### src/rtl/traffic_light_fsm_if.sv
// Signal bundle between the traffic-light controller and its environment
// (timebase, vehicle sensor, walk register and lamp drivers).
interface traffic_light_fsm_if;

   logic       tick;
   logic       sensor;
   logic       wr;
   logic       wr_reset;
   logic [2:0] main_lights;
   logic [2:0] side_lights;
   logic       walk_lamp;

   // Environment side: supplies timebase/requests, observes lamps and clear pulse
   modport master (
      output tick,
      output sensor,
      output wr,
      input  wr_reset,
      input  main_lights,
      input  side_lights,
      input  walk_lamp
   );

   // Controller side
   modport slave (
      input  tick,
      input  sensor,
      input  wr,
      output wr_reset,
      output main_lights,
      output side_lights,
      output walk_lamp
   );

endinterface

### src/rtl/traffic_light_fsm.sv
// Main/side street traffic-light controller with vehicle-sensor green extension
// and a pedestrian walk phase, timed by a tick-enabled 4-bit down-counter.
module traffic_light_fsm #(
   parameter int T_BASE = 6,
   parameter int T_EXT  = 3,
   parameter int T_YEL  = 2
) (
   input logic                 clk,
   input logic                 reset_n,
   traffic_light_fsm_if.slave  bus
);

   localparam logic [3:0] T_BASE4 = 4'(T_BASE);
   localparam logic [3:0] T_EXT4  = 4'(T_EXT);
   localparam logic [3:0] T_YEL4  = 4'(T_YEL);

   localparam logic [2:0] LAMP_RED = 3'b100;
   localparam logic [2:0] LAMP_YEL = 3'b010;
   localparam logic [2:0] LAMP_GRN = 3'b001;

   typedef enum logic [2:0] {
      MG1  = 3'd0,
      MG2  = 3'd1,
      MY   = 3'd2,
      WALK = 3'd3,
      SG   = 3'd4,
      SY   = 3'd5
   } state_t;

   state_t     state;
   state_t     nxt_state;
   logic [3:0] timer;
   logic [3:0] nxt_timer;
   logic       advance;

   function automatic logic [2:0] main_of(state_t s);
      case (s)
         MG1, MG2: main_of = LAMP_GRN;
         MY:       main_of = LAMP_YEL;
         default:  main_of = LAMP_RED;
      endcase
   endfunction

   function automatic logic [2:0] side_of(state_t s);
      case (s)
         SG:      side_of = LAMP_GRN;
         SY:      side_of = LAMP_YEL;
         default: side_of = LAMP_RED;
      endcase
   endfunction

   // A tick on the last count of a state is spent on the transition itself,
   // so the freshly loaded duration is not decremented in that same cycle.
   always_comb begin
      nxt_state = state;
      nxt_timer = timer;
      advance   = 1'b0;
      if (bus.tick) begin
         if (timer > 4'd1) begin
            nxt_timer = timer - 4'd1;
         end else begin
            advance = 1'b1;
            case (state)
               MG1: begin
                  nxt_state = MG2;
                  nxt_timer = bus.sensor ? T_EXT4 : T_BASE4;
               end
               MG2: begin
                  nxt_state = MY;
                  nxt_timer = T_YEL4;
               end
               MY: begin
                  if (bus.wr) begin
                     nxt_state = WALK;
                     nxt_timer = T_EXT4;
                  end else begin
                     nxt_state = SG;
                     nxt_timer = T_BASE4;
                  end
               end
               WALK: begin
                  nxt_state = SG;
                  nxt_timer = T_BASE4;
               end
               SG: begin
                  nxt_state = SY;
                  nxt_timer = T_YEL4;
               end
               default: begin
                  nxt_state = MG1;
                  nxt_timer = T_BASE4;
               end
            endcase
         end
      end
   end

   // Lamps are decoded from the next state so they change on the same edge
   // as the state register; the walk-register clear fires only on WALK entry.
   always_ff @(posedge clk) begin
      if (!reset_n) begin
         state           <= MG1;
         timer           <= T_BASE4;
         bus.main_lights <= LAMP_GRN;
         bus.side_lights <= LAMP_RED;
         bus.walk_lamp   <= 1'b0;
         bus.wr_reset    <= 1'b0;
      end else begin
         state           <= nxt_state;
         timer           <= nxt_timer;
         bus.main_lights <= main_of(nxt_state);
         bus.side_lights <= side_of(nxt_state);
         bus.walk_lamp   <= (nxt_state == WALK);
         bus.wr_reset    <= advance && (nxt_state == WALK);
      end
   end

   // Conflicting greens must be impossible whatever the inputs do
   a_one_street_red: assert property (@(posedge clk) disable iff (!reset_n)
      (bus.main_lights == LAMP_RED) || (bus.side_lights == LAMP_RED));
   a_main_onehot: assert property (@(posedge clk) disable iff (!reset_n)
      $onehot(bus.main_lights));
   a_side_onehot: assert property (@(posedge clk) disable iff (!reset_n)
      $onehot(bus.side_lights));

endmodule

### src/flat_wrapper.sv
// flat-port wrapper written by rule: the top's interface ports become plain ports
module traffic_light_fsm_flat 
#(
   parameter int T_BASE = 6,
   parameter int T_EXT  = 3,
   parameter int T_YEL  = 2
)
  (clk, reset_n, bus_tick, bus_sensor, bus_wr, bus_wr_reset, bus_main_lights, bus_side_lights, bus_walk_lamp);
  traffic_light_fsm_if bus_i ();
  input logic clk;
  input logic reset_n;
  input wire logic [$bits(bus_i.tick)-1:0] bus_tick;
  input wire logic [$bits(bus_i.sensor)-1:0] bus_sensor;
  input wire logic [$bits(bus_i.wr)-1:0] bus_wr;
  output wire logic [$bits(bus_i.wr_reset)-1:0] bus_wr_reset;
  output wire logic [$bits(bus_i.main_lights)-1:0] bus_main_lights;
  output wire logic [$bits(bus_i.side_lights)-1:0] bus_side_lights;
  output wire logic [$bits(bus_i.walk_lamp)-1:0] bus_walk_lamp;
  assign bus_i.tick = bus_tick;
  assign bus_i.sensor = bus_sensor;
  assign bus_i.wr = bus_wr;
  assign bus_wr_reset = bus_i.wr_reset;
  assign bus_main_lights = bus_i.main_lights;
  assign bus_side_lights = bus_i.side_lights;
  assign bus_walk_lamp = bus_i.walk_lamp;
  traffic_light_fsm #(.T_BASE(T_BASE), .T_EXT(T_EXT), .T_YEL(T_YEL)) u_core (.clk(clk), .reset_n(reset_n), .bus(bus_i));
endmodule
### config.mk
export PLATFORM = ihp-sg13g2
export DESIGN_NAME = traffic_light_fsm_flat
export DESIGN_NICKNAME = d
export VERILOG_FILES = /design/src/rtl/traffic_light_fsm_if.sv /design/src/rtl/traffic_light_fsm.sv /design/src/flat_wrapper.sv
export SDC_FILE = /design/constraint.sdc
export NUM_CORES = 1
export LEC_CHECK = 0
export BUFFER_PORTS_ARGS = -buffer_cell sg13g2_buf_2
export CORE_MARGIN = 20
export CORE_UTILIZATION = 25
export DETAILED_ROUTE_END_ITERATION = 8
export PLACE_DENSITY_LB_ADDON = 0.3
export SETUP_SLACK_MARGIN = 0.2
export SLEW_MARGIN = 25
export SYNTH_ARGS = -nofsm -noshare
export SYNTH_HDL_FRONTEND = slang
export SYNTH_SLANG_ARGS = --single-unit
### constraint.sdc
create_clock -name clk -period 1 [get_ports clk]
set_input_delay 0.1 -clock clk [delete_from_list [all_inputs] [get_ports clk]]
set_output_delay 0.1 -clock clk [all_outputs]
set_load 0.05 [all_outputs]
==> impl_metrics.env, run 1 <==
export IMPL_critPathKind="reg2reg"
export IMPL_cts_tree="built"
export IMPL_rrSetupSlack_ps=160
export IMPL_fanout_violations=0
export IMPL_hold_viol_final=0
export IMPL_drc_errors=0
export IMPL_cts_max_path_buffers=2
export IMPL_io_buffer_count=12
export IMPL_grt_start_max_net_pins=9
export IMPL_nWellTaps=0
export IMPL_setup_viol=0
export IMPL_dieWidth_um=116
export IMPL_cts_root_buffer="buf_4"
export IMPL_grt_use_total=0.0287
export IMPL_clock_latency_ps=180
export IMPL_required_ps=1050
export IMPL_worst_slack_ps=165
export IMPL_worst_pin_slew_ps=183
export IMPL_power_total_w=0.00120
export IMPL_drive_above_1_share=0.262
export IMPL_drt_total_wl_um=2810
export IMPL_wl_per_cell_um=20.0
export IMPL_r2r_start="u_core.state[1]$_SDFF_PN0_"
export IMPL_cp_end_kind="flip-flop"
export IMPL_antenna_found_initial=0
export IMPL_grt_pass1_vias=690
export IMPL_whs_path_depth=3
export IMPL_drt_pass1_iterations=4
export IMPL_peakVddDrop_mv=7.85
export IMPL_ys_top_cells_by_count="dfrbpq_1, o21ai_1, nand2_1, a21oi_1"
export IMPL_dieHeight_um=116
export IMPL_synth_top_area_frac=0.511
export IMPL_gr_total_overflow=0
export IMPL_hpwl_um=1890
export IMPL_max_freq_mhz=1200
export IMPL_dp_slack_ps=138
export IMPL_yosysUniqueCellTypes=25
export IMPL_drv_slew=0
export IMPL_min_period_ps=835
export IMPL_gp_congestion=0.493
export IMPL_min_path_type="in2reg"
export IMPL_critPathArrivalTime_ps=880
export IMPL_slew_headroom=0.927
export IMPL_synth_top_area_cell="dfrbpq_1"
export IMPL_regToRegEndpoint="u_core.state[1]$_SDFF_PN0_"
export IMPL_ff2ff_path_depth=4
export IMPL_leakagePower_nw=224
export IMPL_antenna_left=0
export IMPL_ys_flop_type="dfrbpq_1"
export IMPL_grt_pass1_wl_um=4170
export IMPL_rows=19
export IMPL_power_density_nw_per_um2=636
export IMPL_rsz0062_at_grt="true"
export IMPL_holdPathEnd="u_core.bus.wr_reset$_SDFF_PN0_"
export IMPL_status="complete, no violations"
export IMPL_cap_violations=0
export IMPL_fillCellCount=371
export IMPL_drt_iter0_drc=24
export IMPL_start_util=0.266
export IMPL_vias=766
export IMPL_fin_nets=147
export IMPL_yosysMostFrequentCell="dfrbpq_1"
export IMPL_path_clk_slew_ps=40
export IMPL_avgSynthCellArea_um2=15.8
export IMPL_yosys_warnings=1
export IMPL_period_share=0.835
export IMPL_dieArea_um2=13400
export IMPL_io_pin_count=13
export IMPL_htreeDepth=2
export IMPL_numCtsBuffers=5
export IMPL_core_um2=5410
export IMPL_netlist_top_cells_area="dfrbpq_1, o21ai_1, a21oi_1"
export IMPL_area_delta_synth_final_pct=31.4
export IMPL_tns_ps=0
export IMPL_path_max_fanout=5
export IMPL_worst_clock_skew_ps=4.02
export IMPL_post_drt_via_cell_ratio=5.43
export IMPL_syn_area_um2=1440
export IMPL_syn_instance_count=91
export IMPL_cts_sinks=15
export IMPL_hp_start="bus_wr"
export IMPL_ys_ff_latch=15
export IMPL_yosysSeqAreaShare=0.511
export IMPL_antenna_cells=0
export IMPL_worst_setup_path_start_kind="flip-flop"
sequential cells by signal, indices dropped and copies added (netlist names):
name,count
u_core.bus.side_lights,3
u_core.bus.main_lights,3
u_core.bus.wr_reset,1
u_core.timer,4
u_core.state,3
u_core.bus.walk_lamp,1
final cells by class:
class,instances,area (um2),share of cell area
clock buffer,5,72.6,0.0384
clock inverter,1,5.44,0.00288
inverter,4,21.8,0.0115
multi-input combinational,67,664,0.351
sequential,15,746,0.394
tie,15,109,0.0576
timing repair buffer,34,272,0.144
per-layer routing:
metal / part of all wire / wire length [um] / up-vias / GRT usage
Metal2: 0.55 / 1550 / 336 / 0.0743
Metal4: 0.033 / 92 / 0 / 0
Metal3: 0.41 / 1170 / 23 / 0.0444
Metal1: - / - / 407 / -
Metal5: 0 / 0 / - / 0
kinds of logic (layout without fill, tap and decap cells):
family	count (synthesis)	in the layout	share of synthesized area
AOI/OAI and AO/OA	22	22	0.146
other	1	15	0.00504
DFF	15	15	0.511
and+or+nand+nor	44	44	0.277
buffers and inverters	8	44	0.0504
xor gates and xnor gates	1	1	0.0101
per-stage QoR:
step	cell area [um2]	hold slack, ps	util	cells
5_1_grt	1890	138	0.349	141
4_1_cts	1810	115	0.334	134
6_report	1890	128	0.349	141
3_3_place_gp	1650	308	0.305	120
3_5_place_dp	1650	310	0.305	120
2_1_floorplan	1540	205	-	105
cell usage in the layout, fill, tap and decap left out, types with 2 or more instances in the layout:
cell,count
a21o_1,2
dfrbpq_2,6
nand2b_2,2
buf_4,5
nor3_1,4
buf_1,20
or2_1,2
buf_2,14
nand2_1,7
a21oi_2,3
a22oi_1,2
tiehi,15
dfrbpq_1,9
nor2_2,2
nor2_1,5
a21oi_1,4
nor4_1,2
o21ai_1,11
nor2b_2,2
nand2_2,2
inv_1,5
nand3_1,4
nor2b_1,5
and2_1,2
worst max-delay path, cell delays in order (launching register included):
cell	delay, ps
dfrbpq_2	200
buf_1	120
nor3_1	190
nand3_1	130
o21ai_1	60
repair_timing:
item / CTS / global route
hold buffers: 0 / 0
pin swaps: 3 / 10
gates resized for setup: 9 / 8
endpoints found under the setup margin: 12 / 14
setup buffers: 8 / 7
worst max path at each step:
stage                                 start                                    to  slack, ps  cells past startpoint
4_1_cts        u_core.timer[1]$_SDFFE_PN1P_          u_core.timer[0]$_SDFFE_PN0P_        190                      4
2_1_floorplan  u_core.timer[1]$_SDFFE_PN1P_  u_core.bus.side_lights[1]$_SDFF_PN0_        240                      5
6_report         u_core.state[1]$_SDFF_PN0_            u_core.state[1]$_SDFF_PN0_        160                      4
3_3_place_gp     u_core.state[1]$_SDFF_PN0_  u_core.bus.main_lights[1]$_SDFF_PN0_        150                      4
5_1_grt          u_core.state[1]$_SDFF_PN0_            u_core.state[1]$_SDFF_PN0_        130                      4
3_5_place_dp                       bus_tick  u_core.bus.side_lights[1]$_SDFF_PN0_        140                      5
power by group:
part / internal (W) / switching, W
sequential: 0.000806 / 0.00000495
combinational: 0.0000262 / 0.0000396
clock: 0.000186 / 0.000140
total: 0.00102 / 0.000184
(Power assumes the default switching activity.)
==> run 2: changes to the inputs <==
Settings changed: ABC_AREA set to 1.
Clock period 1 ns to 0.8 ns, I/O delays scaled along.
==> impl_metrics.env, run 2 <==
export IMPL_hp_start="reset_n"
export IMPL_ff2ff_path_depth=6
export IMPL_min_period_ps=930
export IMPL_drt_iter0_drc=52
export IMPL_switching_share=0.153
export IMPL_cts_max_path_buffers=2
export IMPL_grt_pass1_vias=723
export IMPL_syn_area_um2=1310
export IMPL_dieArea_um2=12700
export IMPL_ys_top_cells_by_count="nand2_1, dfrbpq_1, nor2_1, inv_1"
export IMPL_yosysMostFrequentCell="nand2_1"
export IMPL_cp_num_buf_inv=0
export IMPL_ys_flop_type="dfrbpq_1"
export IMPL_rsz0062_at_grt="true"
export IMPL_pwr_share_comb=0.058
export IMPL_fin_nets=159
export IMPL_required_ps=860
export IMPL_worst_setup_path_start_kind="flip-flop"
export IMPL_cts_root_buffer="buf_4"
export IMPL_cts_tree="built"
export IMPL_holdPathEnd="u_core.timer[3]$_SDFFE_PN0P_"
export IMPL_wl_metal3_um=1050
export IMPL_leakagePower_nw=188
export IMPL_synth_top_area_frac=0.559
export IMPL_largest_register="u_core.timer"
export IMPL_antenna_left=0
export IMPL_max_freq_mhz=1080
export IMPL_drt_pass1_iterations=3
export IMPL_layout_commonest_cell="buf_1"
export IMPL_rows=18
export IMPL_io_buffer_count=12
export IMPL_r2r_start="u_core.timer[2]$_SDFFE_PN1P_"
export IMPL_dp_slack_ps=-140
export IMPL_cp_common_cell="nor2_2"
export IMPL_grt_use_total=0.0305
export IMPL_yosysSeqAreaShare=0.559
export IMPL_power_density_nw_per_um2=767
export IMPL_layout_common_cells="buf_1, tiehi, buf_2"
export IMPL_rrSetupSlack_ps=-130
export IMPL_whs_path_depth=3
export IMPL_cts_sinks=15
export IMPL_synth_top_area_cell="dfrbpq_1"
export IMPL_fanout_violations=0
export IMPL_metal2_length_um=1380
export IMPL_path_clk_slew_ps=40
export IMPL_hpwl_um=1830
export IMPL_drt_total_wl_um=2460
export IMPL_vias=697
export IMPL_clock_latency_ps=180
export IMPL_post_drt_via_cell_ratio=4.50
export IMPL_period_share=1.16
export IMPL_status="complete, but fails checks"
export IMPL_start_util=0.268
export IMPL_avgSynthCellArea_um2=15.3
export IMPL_critical_path_top_delay_family="simple AND/OR/NAND/NOR gates"
export IMPL_drive_above_1_share=0.368
export IMPL_ys_ff_latch=15
export IMPL_dieHeight_um=112
export IMPL_netlist_top_cells_area="dfrbpq_1, nand2_1, nor2_1"
export IMPL_area_delta_synth_final_pct=53.5
export IMPL_dieWidth_um=112
export IMPL_regToRegEndpoint="u_core.bus.wr_reset$_SDFF_PN0_"
export IMPL_peakVddDrop_mv=2.64
export IMPL_antenna_cells=0
export IMPL_yosys_warnings=1
export IMPL_largest_register_ffs=4
export IMPL_violations="negative setup slack"
export IMPL_yosysUniqueCellTypes=19
export IMPL_hold_viol_final=0
export IMPL_gr_total_overflow=0
export IMPL_htreeDepth=2
export IMPL_cp_cell_sequence="nand2b_2 -> nor2_2 -> nor2_2 -> nor3_2 -> nand3_1 -> nor2b_1"
export IMPL_critPathArrivalTime_ps=990
export IMPL_tns_ps=-1280
export IMPL_place_inst=136
export IMPL_core_um2=4900
export IMPL_numCtsBuffers=5
export IMPL_critPathKind="reg2reg"
export IMPL_cp_end_kind="flip-flop"
export IMPL_worst_slack_ps=-130
export IMPL_worst_clock_skew_ps=5.64
export IMPL_clock_power_share=0.286
export IMPL_p_switching_w=0.000237
export IMPL_worst_pin_slew_ps=168
export IMPL_critPathMaxStageDelay_ps=180
export IMPL_slew_headroom=0.933
export IMPL_syn_instance_count=86
export IMPL_drc_errors=0
export IMPL_drv_slew=0
export IMPL_io_pin_count=13
export IMPL_fillCellCount=326
export IMPL_wl_per_cell_um=15.9
export IMPL_min_path_type="in2reg"
export IMPL_metal4WireLength_um=28
export IMPL_critPathSlowestCell="dfrbpq_1"
export IMPL_p_int_w=0.00131
export IMPL_grt_pass1_wl_um=4000
export IMPL_cap_violations=0
export IMPL_whs_ps=73.0
export IMPL_path_max_fanout=6
export IMPL_gp_congestion=0.466
export IMPL_hold_buffers=0
export IMPL_setup_viol=15
export IMPL_nWellTaps=0
export IMPL_antenna_found_initial=0
export IMPL_finalNonFillerCells=155
export IMPL_seq_power_share=0.656
export IMPL_grt_start_max_net_pins=7
run 2: logic make-up after synthesis:
family	Yosys count	share of synthesized area
AOI/OAI and AO/OA	6	0.0414
and+or+nand+nor	51	0.334
other	1	0.00552
DFF	15	0.559
buffers and inverters	13	0.0594
run 2: metrics by stage:
stage | total power (W) | util | cell area, um2
2_1_floorplan | 0.00107 | - | 1430
3_3_place_gp | 0.00110 | 0.351 | 1720
3_5_place_dp | 0.00110 | 0.351 | 1720
4_1_cts | 0.00155 | 0.389 | 1910
5_1_grt | 0.00161 | 0.411 | 2020
6_report | 0.00155 | 0.411 | 2020
run 2: worst max-delay path by stage:
stage,slack [ps],endpoint,from,cells past startpoint
6_report,-130,u_core.bus.wr_reset$_SDFF_PN0_,u_core.timer[2]$_SDFFE_PN1P_,6
5_1_grt,-220,u_core.bus.main_lights[2]$_SDFF_PN0_,u_core.timer[2]$_SDFFE_PN1P_,8
4_1_cts,-130,u_core.bus.side_lights[2]$_SDFF_PN1_,u_core.timer[2]$_SDFFE_PN1P_,8
3_5_place_dp,-140,u_core.bus.side_lights[0]$_SDFF_PN0_,u_core.state[2]$_SDFF_PN0_,7
3_3_place_gp,-120,u_core.bus.side_lights[0]$_SDFF_PN0_,u_core.state[2]$_SDFF_PN0_,7
2_1_floorplan,-60,u_core.bus.side_lights[0]$_SDFF_PN0_,u_core.timer[2]$_SDFFE_PN1P_,6
run 2: power by group through the flow:
stage | Combinational [W] | Sequential [W] | Clock, W
floorplan | 0.0000430 | 0.00103 | 0
global placement | 0.0000741 | 0.00102 | 0
detailed placement | 0.0000752 | 0.00102 | 0
CTS | 0.0000810 | 0.00101 | 0.000458
finish | 0.0000895 | 0.00101 | 0.000442
global route | 0.000101 | 0.00101 | 0.000495
run 2: layout make-up:
class | count | area, um2 | area share
Tie cell | 15 | 109 | 0.0540
Inverter | 13 | 83.5 | 0.0414
Clock buffer | 7 | 87.1 | 0.0432
Clock inverter | 1 | 5.44 | 0.00270
Sequential cell | 15 | 740 | 0.367
Timing Repair Buffer | 47 | 441 | 0.219
Multi-Input combinational cell | 57 | 550 | 0.273
run 2: worst reg2reg max path: cells and delay by family, from the launching register on:
family	cells	stage delay, ps
AND/OR/NAND/NOR	6	620
flip-flops	1	180
run 2: routing by layer:
metal	global-route usage	up-vias	share of wire
Metal2	0.0793	290	0.56
Metal4	0	0	0.011
Metal5	0	-	0
Metal3	0.0467	6	0.43
Metal1	-	401	-
run 2: timing repair:
item / 4_1_cts / 5_1_grt
setup endpoints to repair: 15 / 21
gates resized for setup: 7 / 21
endpoints found under the hold margin: 0 / 0
pin swaps: 4 / 8
setup buffers: 8 / 3
